### config.mk
export PLATFORM = asap7
export DESIGN_NAME = addr_region_router
export DESIGN_NICKNAME = d
export VERILOG_FILES = /design/src/rtl/addr_region_router.sv
export SDC_FILE = /design/constraint.sdc
export NUM_CORES = 1
export LEC_CHECK = 0
export BUFFER_PORTS_ARGS = -buffer_cell BUFx2_ASAP7_75t_R
export CORE_AREA = 0.5 0.5 10.9 11.1
export CORNER = BC
export CTS_BUF_LIST = BUFx4_ASAP7_75t_R BUFx8_ASAP7_75t_R
export CTS_CLUSTER_DIAMETER = 10
export DETAILED_ROUTE_END_ITERATION = 7
export DIE_AREA = 0 0 11.4 11.6
export GPL_TIMING_DRIVEN = 0
export PLACE_DENSITY = 0.89
export SLEW_MARGIN = 0
export SYNTH_ARGS = -nofsm -noshare
export SYNTH_HDL_FRONTEND = slang
export SYNTH_SLANG_ARGS = --single-unit
export TNS_END_PERCENT = 1
### constraint.sdc
# times in ps, capacitances in fF
create_clock -name clk -period 200 [get_ports clk]
set_clock_uncertainty 15 [all_clocks]
set_input_delay 20 -clock clk [delete_from_list [all_inputs] [get_ports clk]]
set_output_delay 20 -clock clk [all_outputs]
set_load 0.5 [all_outputs]
### src/rtl/addr_region_router.sv
// addr_region_router
//   Routes a single master request channel to NUM_SLAVES slave ports using
//   per-region base/size parameters. Each slave sees an offset address relative
//   to its region base. A request can only switch to a different slave once
//   every outstanding transaction has drained, so responses always return in
//   order. Addresses outside every region get an internal decode-error response.
//
// Ports
//   clk, rst          clock, synchronous active-high reset
//   req_*             master request channel (valid/ready, addr, we, wdata)
//   s_req_valid       per-slave request valid (one-hot or zero)
//   s_req_ready       per-slave ready
//   s_req_addr/we/wdata  shared forwarded request fields (addr is region-relative)
//   s_rsp_valid       per-slave response valid (one per accepted request)
//   s_rsp_rdata       per-slave read data, slave i at [i*DATA_W +: DATA_W]
//   rsp_valid         registered response pulse to the master (no backpressure)
//   rsp_rdata         response data, holds its value between pulses
//   rsp_err           decode-error flag, qualified by rsp_valid
//   spurious_rsp      sticky flag: response from a non-current slave or with nothing outstanding
module addr_region_router #(
  parameter int NUM_SLAVES = 2,
  parameter int ADDR_W     = 32,
  parameter int DATA_W     = 32,
  parameter int MAX_OUT    = 4,
  parameter logic [NUM_SLAVES*ADDR_W-1:0] REGION_BASE = {32'h80000000, 32'h00000000},
  parameter logic [NUM_SLAVES*ADDR_W-1:0] REGION_SIZE = {32'h10000000, 32'h40000000},
  parameter logic [DATA_W-1:0]            ERR_DATA    = 32'hDEADBEEF
) (
  input  logic                         clk,
  input  logic                         rst,
  input  logic                         req_valid,
  output logic                         req_ready,
  input  logic [ADDR_W-1:0]            req_addr,
  input  logic                         req_we,
  input  logic [DATA_W-1:0]            req_wdata,
  output logic [NUM_SLAVES-1:0]        s_req_valid,
  input  logic [NUM_SLAVES-1:0]        s_req_ready,
  output logic [ADDR_W-1:0]            s_req_addr,
  output logic                         s_req_we,
  output logic [DATA_W-1:0]            s_req_wdata,
  input  logic [NUM_SLAVES-1:0]        s_rsp_valid,
  input  logic [NUM_SLAVES*DATA_W-1:0] s_rsp_rdata,
  output logic                         rsp_valid,
  output logic [DATA_W-1:0]            rsp_rdata,
  output logic                         rsp_err,
  output logic                         spurious_rsp
);

  localparam int TGT_W = $clog2(NUM_SLAVES + 1);
  localparam int CNT_W = $clog2(MAX_OUT + 1);
  // Target index one past the last slave denotes "no region hit".
  localparam logic [TGT_W-1:0] ERR_TGT = TGT_W'(NUM_SLAVES);

  logic [CNT_W-1:0]  r_cnt;
  logic [TGT_W-1:0]  r_cur_tgt;
  logic              r_err_pend;
  logic              r_rsp_valid;
  logic [DATA_W-1:0] r_rsp_rdata;
  logic              r_rsp_err;
  logic              r_spurious;

  logic [NUM_SLAVES-1:0] w_hit;
  logic [TGT_W-1:0]      w_tgt;
  logic [ADDR_W-1:0]     w_base;
  logic                  w_is_err;
  logic                  w_sel_ready;
  logic                  w_stall;
  logic                  w_accept;
  logic                  w_acc_map;
  logic                  w_acc_err;
  logic [NUM_SLAVES-1:0] w_cur_oh;
  logic [DATA_W-1:0]     w_cur_rdata;
  logic                  w_rsp_take;
  logic                  w_spurious;

  // Region compare is done one bit wider than the address so that a region
  // ending exactly at 2^ADDR_W does not wrap to zero.
  generate
    for (genvar gi = 0; gi < NUM_SLAVES; gi++) begin : g_hit
      localparam logic [ADDR_W:0] BASE_X = {1'b0, REGION_BASE[gi*ADDR_W +: ADDR_W]};
      localparam logic [ADDR_W:0] END_X  = BASE_X + {1'b0, REGION_SIZE[gi*ADDR_W +: ADDR_W]};
      assign w_hit[gi] = ({1'b0, req_addr} >= BASE_X) && ({1'b0, req_addr} < END_X);
    end
  endgenerate

  // Scan from the highest index down so the lowest-index hit is the one left.
  always_comb begin
    w_tgt  = ERR_TGT;
    w_base = '0;
    for (int i = NUM_SLAVES - 1; i >= 0; i--) begin
      if (w_hit[i]) begin
        w_tgt  = TGT_W'(i);
        w_base = REGION_BASE[i*ADDR_W +: ADDR_W];
      end
    end
  end

  assign w_is_err = (w_tgt == ERR_TGT);

  always_comb begin
    w_sel_ready = 1'b0;
    for (int i = 0; i < NUM_SLAVES; i++) begin
      if (w_tgt == TGT_W'(i)) begin
        w_sel_ready = s_req_ready[i];
      end
    end
  end

  // r_cur_tgt never holds ERR_TGT, so the last term is already covered by the
  // ordering term; it is kept to make the error-vs-outstanding rule explicit.
  assign w_stall = (r_cnt == CNT_W'(MAX_OUT))
                 || ((r_cnt != '0) && (w_tgt != r_cur_tgt))
                 || r_err_pend
                 || (w_is_err && (r_cnt != '0));

  assign req_ready = !w_stall && (w_is_err || w_sel_ready);

  generate
    for (genvar gi = 0; gi < NUM_SLAVES; gi++) begin : g_sreq
      assign s_req_valid[gi] = req_valid && !w_stall && (w_tgt == TGT_W'(gi));
    end
  endgenerate

  assign s_req_addr  = req_addr - w_base;
  assign s_req_we    = req_we;
  assign s_req_wdata = req_wdata;

  assign w_accept  = req_valid && req_ready;
  assign w_acc_map = w_accept && !w_is_err;
  assign w_acc_err = w_accept && w_is_err;

  always_comb begin
    w_cur_oh    = '0;
    w_cur_rdata = '0;
    for (int i = 0; i < NUM_SLAVES; i++) begin
      if (r_cur_tgt == TGT_W'(i)) begin
        w_cur_oh[i] = 1'b1;
        w_cur_rdata = s_rsp_rdata[i*DATA_W +: DATA_W];
      end
    end
  end

  assign w_rsp_take = (|(s_rsp_valid & w_cur_oh)) && (r_cnt != '0);
  assign w_spurious = (|(s_rsp_valid & ~w_cur_oh)) || ((|s_rsp_valid) && (r_cnt == '0));

  always_ff @(posedge clk) begin
    if (rst) begin
      r_cnt       <= '0;
      r_cur_tgt   <= '0;
      r_err_pend  <= 1'b0;
      r_rsp_valid <= 1'b0;
      r_rsp_rdata <= '0;
      r_rsp_err   <= 1'b0;
      r_spurious  <= 1'b0;
    end else begin
      r_rsp_valid <= 1'b0;
      // A mapped response and a pending error can never coincide: an error is
      // only accepted with nothing outstanding, and nothing is accepted while
      // the error is pending.
      if (w_rsp_take) begin
        r_rsp_valid <= 1'b1;
        r_rsp_rdata <= w_cur_rdata;
        r_rsp_err   <= 1'b0;
      end else if (r_err_pend) begin
        r_rsp_valid <= 1'b1;
        r_rsp_rdata <= ERR_DATA;
        r_rsp_err   <= 1'b1;
      end

      // The stall while pending blocks a new error accept, so this also clears it.
      r_err_pend <= w_acc_err;

      if (w_acc_map) begin
        r_cur_tgt <= w_tgt;
      end

      case ({w_acc_map, w_rsp_take})
        2'b10:   r_cnt <= r_cnt + CNT_W'(1);
        2'b01:   r_cnt <= r_cnt - CNT_W'(1);
        default: r_cnt <= r_cnt;
      endcase

      if (w_spurious) begin
        r_spurious <= 1'b1;
      end
    end
  end

  assign rsp_valid    = r_rsp_valid;
  assign rsp_rdata    = r_rsp_rdata;
  assign rsp_err      = r_rsp_err;
  assign spurious_rsp = r_spurious;

endmodule

Yosys cells after proc, flatten, opt, wreduce, memory -nomap -nowiden
Index checks and enable logic that the tools add are counted.

word-level totals
  flip-flop bits (word level) = 41
  bits of input ports = 136
  logic and storage cells = 67

operators by class
  add/sub/neg operators = 3
  order comparisons = 3
  equality and inequality tests = 7
  mux-type cells = 15
  bitwise gates (word level) = 3
  reductions and logical operators = 29

operators with widths
  cell                  number
  $mux 32               6
  $ge 32x32->1 const B  1
  $lt 32x31->1 const B  1
  $lt 32x32->1 const B  1
  $sub 32x32->32        1
  $logic_and 1x1->1     12
  $reduce_or 2->1       4
  $eq 2x1->1 const B    3
  $mux 1                6
  $pmux 3 s2            1
  $logic_or 1x1->1      5
  $and 2x2->2           2
  $eq 2x2->1 const B    2
  $logic_not 2->1       2
  $mux 2                2
  $reduce_bool 2->1     2
  $add 3x1->3 const B   1
  $eq 3x3->1 const B    1
  $logic_not 3->1       1
  $reduce_bool 3->1     1
  $sub 3x1->3 const B   1
  $logic_not 1->1       2
  $ne 2x2->1            1
  $not 2->2             1

Depth between registers and ports, before layout
Gate-level depths: netlist of run 1.

  word-level depth = 15
  mapped depth = 7

Worst setup path before layout of run 1
No wires, ideal clock.

  kind = register to register
  start point = register r_cur_tgt[0]
  end point = register r_cnt[2]
  data arrival time = 181.9 ps
  data required time = 169.6 ps
  slack = -12.3 ps
  cell stages (with the launch flop) = 8
  buffers on the path = 1
  period minus slack after synthesis = 212.3 ps
  cells stage by stage = DFFHQNx1 BUFx6f OR4x1 OR4x1 AO31x2 OR5x1 AO21x1 AOI21x1

on the way
  word-level cells in the longest chain between the ends = 11
  elaborated cells between the ends (all ways) = 20

RTL lines
  item                                                    line  source
  from (decl)                                             55    logic [TGT_W-1:0] r_cur_tgt;
  from (signal assigned)                                  174   r_cur_tgt <= w_tgt;
  $ne 2x2->1                                              112   || ((r_cnt != '0) && (w_tgt != r_cur_tgt))
  $logic_and 1x1->1                                       112
  $logic_or 1x1->1                                        112
  $logic_or 1x1->1                                        113   || r_err_pend
  $logic_or 1x1->1                                        114   || (w_is_err && (r_cnt != '0));
  $logic_not 1->1                                         116   assign req_ready = !w_stall && (w_is_err || w_sel_ready);
  $logic_and 1x1->1                                       116
  $logic_and 1x1->1                                       128   assign w_accept = req_valid && req_ready;
  $logic_and 1x1->1                                       129   assign w_acc_map = w_accept && !w_is_err;
  $eq 2x1->1 / $eq 2x2->1 (equally long branches)         177   case ({w_acc_map, w_rsp_take})
  $pmux 3 s2 / $reduce_bool 2->1 (equally long branches)  n/a
  to (signal assigned)                                    178   2'b10: r_cnt <= r_cnt + CNT_W'(1);
  to (signal assigned)                                    179   2'b01: r_cnt <= r_cnt - CNT_W'(1);
  to (signal assigned)                                    180   default: r_cnt <= r_cnt;
  to (decl)                                               54    logic [CNT_W-1:0] r_cnt;

Parallel ways exist; a longest one is shown, timed or not.
A chain may end at the register's enable or synchronous reset.

Worst setup path in the final report of run 1
  start point = register r_cnt[0]
  end point = output port req_ready

on the way
  word-level cells in the longest chain between the ends = 7
  elaborated cells between the ends (all ways) = 9

RTL lines
  item                   line      source
  $reduce_bool 3->1      112, 114
  $logic_and 1x1->1      112
  $logic_or 1x1->1       112
  $logic_or 1x1->1       113
  $logic_or 1x1->1 (*)   114
  $logic_not 1->1 (*)    116
  $logic_and 1x1->1 (*)  116
  to (decl)              32        output logic req_ready,

Mark *: on every way between the ends. The rest lies on a longest branch, timed or not.

==> results of run 1 <==
-- where the power goes --
| part | switching [mW] | total, mW | internal, mW |
|---|---|---|---|
| registers | 0.0767 | 0.612 | 0.535 |
| logic | 0.423 | 1.01 | 0.591 |
| clock network | 0.104 | 0.179 | 0.0752 |
| total | 0.604 | 1.81 | 1.20 |
-- cell type report --
| cell class | count | share of cell area (%) |
|---|---|---|
| flip-flops and latches | 41 | 19.8 |
| inverters | 47 | 3.43 |
| clock inverters | 2 | 0.193 |
| clock buffers | 6 | 1.01 |
| well taps | 78 | 3.77 |
| repair buffers | 195 | 24.0 |
| multi-input cells | 217 | 35.8 |
| plain buffers | 93 | 12.1 |
-- through the flow --
step / cells / worst slack, ps
after CTS: 678 / -27.7
final: 679 / -29.2
after global placement: 651 / -19.8
after floorplan: 398 / -9.57
after global routing: 679 / -32.4
after detailed placement: 651 / -21.6
-- logic make-up (layout without fill, tap and decap cells) --
kind of cell,count (synthesis),after routing,synth area share (%)
AO/OA/AOI/OAI,106,106,25.6
XOR/XNOR,2,2,0.794
buffers and inverters,140,343,21.5
flip-flops,41,41,28.3
AND/OR/NAND/NOR,109,109,23.8
-- synthesized netlist by cell type, drive strengths merged (3+ instances only) --
cell and number:
BUF 93, OR3 3, INV 47, AND2 38, NAND3 3, AO21 61
AND3 21, OA21 10, OR5 3, NOR2 4, OA211 27, DFFHQN 41
NAND2 29
-- critical path, cell delays in order (launching register included) --
cell and delay [ps]:
DFFHQNx1 41, BUFx6f 15, BUFx4f 15, AND3x1 20, OA31x2 26, OA211x2 21
BUFx3 12
-- registers in the layout, summed over array words and instances (netlist names) --
name and flops:
r_err_pend 1, r_cur_tgt 2, rsp_rdata 32, spurious_rsp 1
rsp_valid 1, rsp_err 1, r_cnt 3
-- routing by layer --
layer | vias to the layer above | global-route usage, % | part of all wire (%)
M7 | - | 0 | 0
M1 | 1647 | - | -
M4 | 137 | 3.46 | 11
M5 | 0 | 4.20 | 7.3
M2 | 1977 | 19.8 | 35
M3 | 372 | 20.2 | 47
M6 | 0 | 0 | 0
-- how the worst min path moves through the flow --
stage / from / to / slack [ps] / cells past startpoint
finish: s_rsp_rdata[36] / rsp_rdata[4] / 0.6 / 4
detailed placement: rst / spurious_rsp / 17 / 2
floorplan: rst / r_cnt[2] / -0.3 / 1
global placement: rst / spurious_rsp / 17 / 2
CTS: s_rsp_rdata[61] / rsp_rdata[29] / 0.2 / 4
global route: s_rsp_rdata[46] / rsp_rdata[14] / 0.2 / 4
-- repair_timing --
item,CTS,global route
setup buffers,11,0
hold buffers,8,1
resized for setup,21,1
hold endpoints to repair,4,1
endpoints found under the setup margin,39,39
pin swaps,9,1
gates cloned,0,0
==> metrics.yaml, run 1 <==
grt.total_usage_pct: 9.76
ys_seq_elements: 41
start_util_pct: 38.9
slew_violations: 0
setup_viol: 35
worstSetupPathType: "reg2out"
routed_via_density: 6.09
violations: "negative setup slack"
power.leakage_nw: 40.1
fill_cells: 608
cap_viol_max_count: 0
ys_warn_count: 1
crit_end: "req_ready"
power_density_nw_per_um2: 29900
multiInputGateArea_um2: 21.6
rsz0062_at_grt: "true"
final_cell_mix: "BUFx2, AO21x1, INVx1"
insertion_delay_ps: 42
seq_area_frac_synth_pct: 28.3
synth_area_per_cell_um2: 0.106
hp-class: "in2reg"
min_period_over_period_pct: 115
htree_levels: 2
grt_max_degree: 13
critPathLaunch: "r_cnt[0]"
cts_buffer_depth: 2
hold_violations: 0
drtPass1Iterations: 3
num_rows: 39
synthCells: 398
reg2reg_depth: 8
cp.arrival_ps: 194
cts_tree: "done"
final_common_cell: "BUFx2"
final_nets: 736
async_flop_share_pct: 0
final_layout_size_suffix_gt1_share_pct: 63.9
cts_sinks: 41
finalSetupTns_ps: -257
fin_ws_ps: -29.2
finalPower_mw: 1.81
yosysTopAreaCell: "DFFHQNx1"
rr_endpoint: "r_cnt[2]"
rr_startpoint: "r_cnt[0]"
relSlewSlack_pct: 86.8
grt_pass1_wl_um: 1740
cp_max_fo: 6
required_ps: 165
m2_length_um: 378
die_h_um: 11.6
dp_hpwl_um: 879
period_minus_slack_ps: 229
clk_root_buffer_cell: "BUFx4"
die_w_um: 11.4
synth_cell_types: 29
ant_nets: 0
die_area_um2: 132
fmax_mhz: 4360
tightest_slew_ps: 42.2
holdWs_ps: 0.616
grt_overflow_total: 0
vias: 4133
ys.flop_type: "DFFHQNx1"
r2r_setup_slack_ps: -20
synth_top_area_share_pct: 28.3
drt_iter0_markers: 46
clkTransAtPathRegs_ps: 19
syn_to_final_growth_pct: 43.0
final_util_pct: 55.6
wl_per_cell_um: 1.61
coreArea_um2: 109
portBuffers: 175
routabilityCongestion: 0.563
syn_area_um2: 42.2
dr_wl_m4_um: 123
synth.area.top_cells: "DFFHQNx1, BUFx2, AO21x1"
numCtsBuffers: 5
placed_cell_area_um2: 57.4
endpoint_kind: "output port"
peakVddDrop_v: 0.00888
outcome: "finished, violations left"
crit_path_start_kind: "register"
diodes: 0
grt_pass1_vias: 4226
io_pins: 239
synth.net_count: 534
wl_m3_um: 512
wl_um: 1090
drc: 0
register_area_um2: 12.0
design_area_um2: 60.4
(Power assumes the default switching activity.)
==> inputs of run 2 (changes only) <==
--- a/config.mk
+++ b/config.mk
@@ -13,6 +13,7 @@
 export DETAILED_ROUTE_END_ITERATION = 7
 export DIE_AREA = 0 0 11.4 11.6
 export GPL_TIMING_DRIVEN = 0
+export MAX_ROUTING_LAYER = M5
 export PLACE_DENSITY = 0.89
 export SLEW_MARGIN = 0
 export SYNTH_ARGS = -nofsm -noshare
==> run 2 against run 1 <==
Die area unchanged. Clock power about the same. Critical path depth did not move. Wire length shrank 0.27%. Sequential share of layout area down 0.081 points. Hold slack better by 0.26 ps. First-iteration DRC count up 54%. Total power rose by 0.27%. Non-clock buffer count did not move. Via count fell by 0.17%. The run still ends with negative setup slack unresolved. Cell count unchanged. Core utilization is 0.23 points higher.
==> metrics.yaml, run 2 (synthesis results as in run 1) <==
drtPass1Iterations: 4
path_cells: "BUFx6f > BUFx6f > AND3x1 > OA31x2 > OA211x2 > BUFx3"
die_h_um: 11.6
num_rows: 39
crit_path_start_kind: "register"
cts_buffer_depth: 2
grt_max_degree: 13
cap_viol_max_count: 0
rr_startpoint: "r_cur_tgt[0]"
syn_to_final_growth_pct: 43.6
crit_family: "compound AO/OA/AOI/OAI gates"
worst-path-buf-inv: 3
wl_um: 1090
die_w_um: 11.4
finalPower_mw: 1.81
endpoint_kind: "output port"
portBuffers: 175
path_depth: 6
htree_levels: 2
drc: 0
final_common_cell: "BUFx2"
io_pins: 239
dr_wl_m4_um: 111
largest_reg_flops: 32
peakVddDrop_v: 0.00825
rsz0062_at_grt: "true"
cp.arrival_ps: 193
crit_top_cell: "BUFx6f"
final_nets: 736
final_layout_size_suffix_gt1_share_pct: 64.1
hold_start: "s_rsp_rdata[49]"
outcome: "finished, violations left"
routabilityCongestion: 0.624
grt_pass1_wl_um: 1730
vias: 4126
fmax_mhz: 4380
power.leakage_nw: 40.3
required_ps: 165
cp_max_fo: 7
dp_hpwl_um: 879
critPathLaunch: "r_cnt[0]"
numCtsBuffers: 5
worstSetupPathType: "reg2out"
wl_m3_um: 502
violations: "negative setup slack"
cts_sinks: 41
fin_ws_ps: -28.4
reg2reg_depth: 8
clk_root_buffer_cell: "BUFx4"
wl_per_cell_um: 1.61
hp-class: "in2reg"
insertion_delay_ps: 42
whs_path_depth: 4
start_util_pct: 38.9
min_period_over_period_pct: 114
final_cell_mix: "BUFx2, AO21x1, INVx1"
ant_nets: 0
clkTransAtPathRegs_ps: 19
setup_viol: 24
grt.total_usage_pct: 12.6
cts_tree: "done"
period_minus_slack_ps: 228
hold_violations: 0
diodes: 0
holdWs_ps: 0.879
cpPeakStageDelay_ps: 41
drt_iter0_markers: 71
m2_length_um: 389
grt_pass1_vias: 4194
tightest_slew_ps: 41.9
routed_via_density: 6.08
slew_violations: 0
die_area_um2: 132
grt_overflow_total: 0
coreArea_um2: 109
relSlewSlack_pct: 86.9
critPathSlowestCell: "DFFHQNx1"
power_density_nw_per_um2: 29900
==> run 2: cell types whose count changed in the layout (fill, tap and decap cells not counted) <==
| cell | change |
|---|---|
| BUFx2 | +1 |
| BUFx4f | +1 |
| BUFx3 | -3 |
| BUFx6f | +1 |
| AND5x1 | -1 |
| AND5x2 | +1 |
==> run 2: repair_timing <==
action	CTS	global route
endpoints found under the hold margin	4	2
setup buffers	10	0
hold buffers	8	2
pin swaps	9	1
gates resized for setup	22	4
endpoints found under the setup margin	39	39
==> run 2: cell type report <==
type	count	area, um^2
multi-input combinational	217	21.8
inverter	47	2.07
clock buffer	6	0.612
buffer	93	7.30
tap	78	2.27
sequential	41	12.0
timing repair buffer	195	14.5
clock inverter	2	0.117
fill	602	48.0
==> run 2: power by group <==
| part | switching (mW) | internal [mW] | total [mW] | leakage [nW] |
|---|---|---|---|---|
| registers | 0.0765 | 0.535 | 0.611 | 6.66 |
| clock network | 0.105 | 0.0752 | 0.181 | 0.522 |
| logic | 0.425 | 0.593 | 1.02 | 33.1 |
| total | 0.607 | 1.20 | 1.81 | 40.3 |
==> run 2: routing by layer <==
layer  track usage, %  vias up  share of wire (%)
M2               20.0     1976                 36
M7                  -        -                  0
M1                  -     1647                  -
M3               19.4      369                 46
M5               4.82        0                8.0
M4               3.26      134                 10
M6                  -        0                  0
==> run 2: path summary, 6_finish.rpt <==
kind / end / slack, ps
max: req_ready / -28
min: rsp_rdata[17] / 0.9
max reg2reg: r_cnt[2] / -21
min reg2reg: spurious_rsp / 34
==> run 2: metrics by stage <==
stage | cells | TNS [ps] | setup WS, ps | util [%] | area [um^2]
floorplan | 398 | -38.5 | -9.57 | - | 42.3
global placement | 651 | -410 | -19.8 | 52.8 | 57.4
detailed placement | 651 | -477 | -21.6 | 52.8 | 57.4
CTS | 677 | -171 | -28.0 | 55.4 | 60.2
global route | 679 | -365 | -32.1 | 55.8 | 60.6
finish | 679 | -188 | -28.4 | 55.8 | 60.6
==> run 2: worst min-delay path: stages <==
cell    delay, ps
BUFx2          10
AO21x1         13
AND3x1         11
OA21x2         16
==> inputs of run 3 (changes only) <==
--- a/config.mk
+++ b/config.mk
@@ -6,15 +6,15 @@
 export NUM_CORES = 1
 export LEC_CHECK = 0
 export BUFFER_PORTS_ARGS = -buffer_cell BUFx2_ASAP7_75t_R
-export CORE_AREA = 0.5 0.5 10.9 11.1
+export CORE_AREA = 0.5 0.5 12.5 9.7
 export CORNER = BC
 export CTS_BUF_LIST = BUFx4_ASAP7_75t_R BUFx8_ASAP7_75t_R
 export CTS_CLUSTER_DIAMETER = 10
 export DETAILED_ROUTE_END_ITERATION = 7
-export DIE_AREA = 0 0 11.4 11.6
+export DIE_AREA = 0 0 13 10.2
 export GPL_TIMING_DRIVEN = 0
 export MAX_ROUTING_LAYER = M5
-export PLACE_DENSITY = 0.89
+export PLACE_DENSITY = 0.9
 export SLEW_MARGIN = 0
 export SYNTH_ARGS = -nofsm -noshare
 export SYNTH_HDL_FRONTEND = slang
==> run 3 against run 2 <==
The flow finishes with violations (negative hold slack, negative setup slack). Die area grew 0.27%. Cell count shrank 2.1%. Non-clock buffer count fell by 1. Cell area decreased by 0.82%. Register-to-register slack got worse by 2 ps. Total power about the same. Critical endpoint unchanged.
==> metrics.yaml, run 3 (synthesis results as in run 1) <==
outcome: "finished, violations left"
violations: "negative hold slack, negative setup slack"
setup_viol: 23
wl_per_cell_um: 1.66
hp-class: "in2reg"
design_area_um2: 60.1
grt.total_usage_pct: 12.6
rsz0062_at_grt: "true"
slew_violations: 0
reg2reg_depth: 8
placed_cell_area_um2: 57.0
cts_sinks: 41
cts_tree: "done"
power.leakage_nw: 40.2
syn_to_final_growth_pct: 42.4
grt_max_degree: 13
insertion_delay_ps: 41
cp_max_fo: 4
power_density_nw_per_um2: 30100
grt_overflow_total: 0
finalSetupTns_ps: -190
portBuffers: 175
p_sw_share_pct: 33.6
wl_um: 1100
power_frac_clock_pct: 10.1
coreArea_um2: 106
final_common_cell: "BUFx2"
holdWs_ps: -0.215
fin_ws_ps: -26.8
p_comb_share_pct: 56.2
fmax_mhz: 4410
num_rows: 33
clkTransAtPathRegs_ps: 19
critPathLaunch: "r_cnt[0]"
required_ps: 165
grt_pass1_vias: 4225
whs_path_depth: 4
final_nets: 735
p_int_mw: 1.20
clk_root_buffer_cell: "BUFx4"
endpoint_kind: "output port"
grt_pass1_wl_um: 1680
diodes: 0
min_period_over_period_pct: 113
vias: 4195
htree_levels: 2
drtPass1Iterations: 4
final_cell_mix: "BUFx2, AO21x1, INVx1"
routed_via_density: 6.31
die_h_um: 10.2
start_util_pct: 39.7
rr_startpoint: "r_cur_tgt[0]"
hold_violations: 1
period_minus_slack_ps: 227
largest_reg_flops: 32
crit_path_start_kind: "register"
die_w_um: 13
final_util_pct: 56.5
peakVddDrop_v: 0.00733
tightest_slew_ps: 42.2
relSlewSlack_pct: 86.8
p_switching_uw: 608
seqPwrFrac_pct: 33.8
dp_hpwl_um: 892
hold_start: "s_rsp_rdata[49]"
drc: 0
drt_iter0_markers: 79
ant_nets: 0
cap_viol_max_count: 0
cts_buffer_depth: 2
finalPower_mw: 1.81
final_layout_size_suffix_gt1_share_pct: 63.9
routabilityCongestion: 0.605
io_pins: 239
worstSetupPathType: "reg2out"
numCtsBuffers: 5
cp.arrival_ps: 192
die_area_um2: 133
## run 3: cell types whose count changed in the layout (fill, tap and decap cells not counted)
cell / previous run / this run
BUFx2: 263 / 262
INVx5: 0 / 1
BUFx4f: 4 / 2
BUFx3: 15 / 17
INVx2: 3 / 1
## run 3: area by class of cell
| class | count | area [um^2] |
|---|---|---|
| clock inverter | 1 | 0.102 |
| timing repair buffer | 194 | 14.4 |
| fill | 608 | 46.2 |
| inverter | 47 | 2.07 |
| sequential | 41 | 12.0 |
| clock buffer | 6 | 0.612 |
| tap | 66 | 1.92 |
| multi-input combinational | 217 | 21.8 |
| buffer | 93 | 7.28 |
## run 3: final timing paths
check                                      to  slack (ps)
worst min-delay path            rsp_rdata[17]        -0.2
worst min register to register   spurious_rsp          34
worst max register to register       r_cnt[2]         -24
worst max-delay path                req_ready         -27
## run 3: power groups by stage
stage | clock, mW | sequential [mW] | combinational, mW
after floorplan | 0 | 0.618 | 0.681
after global placement | 0 | 0.624 | 0.922
after detailed placement | 0 | 0.627 | 0.934
after CTS | 0.182 | 0.612 | 1.01
after global routing | 0.190 | 0.618 | 1.06
final | 0.182 | 0.611 | 1.02
## run 3: through the flow
step                instances  setup WS [ps]
floorplan                 398          -9.57
global placement          639          -20.5
detailed placement        639          -22.6
CTS                       665          -27.2
global route              665          -30.2
finish                    665          -26.8
## run 3: per-layer routing
| layer | up-vias | wire [um] | track usage (%) |
|---|---|---|---|
| M4 | 160 | 118 | 2.85 |
| M6 | 0 | 0 | - |
| M7 | - | 0 | - |
| M5 | 0 | 107 | 4.69 |
| M2 | 2008 | 404 | 21.4 |
| M1 | 1644 | - | - |
| M3 | 383 | 472 | 18.5 |
## run 3: worst max-delay path: stages, from the launching register on
cell      delay, ps
DFFHQNx1         39
BUFx6f           16
NAND2x2           8
AND5x2           30
OA31x2           23
OA211x2          21
BUFx3            12
## run 3: repair_timing
action | CTS | global route
endpoints found under the setup margin | 39 | 40
pin swaps | 9 | 1
hold buffers | 9 | 0
setup buffers | 10 | 0
endpoints found under the hold margin | 5 | 0
resized for setup | 19 | 5
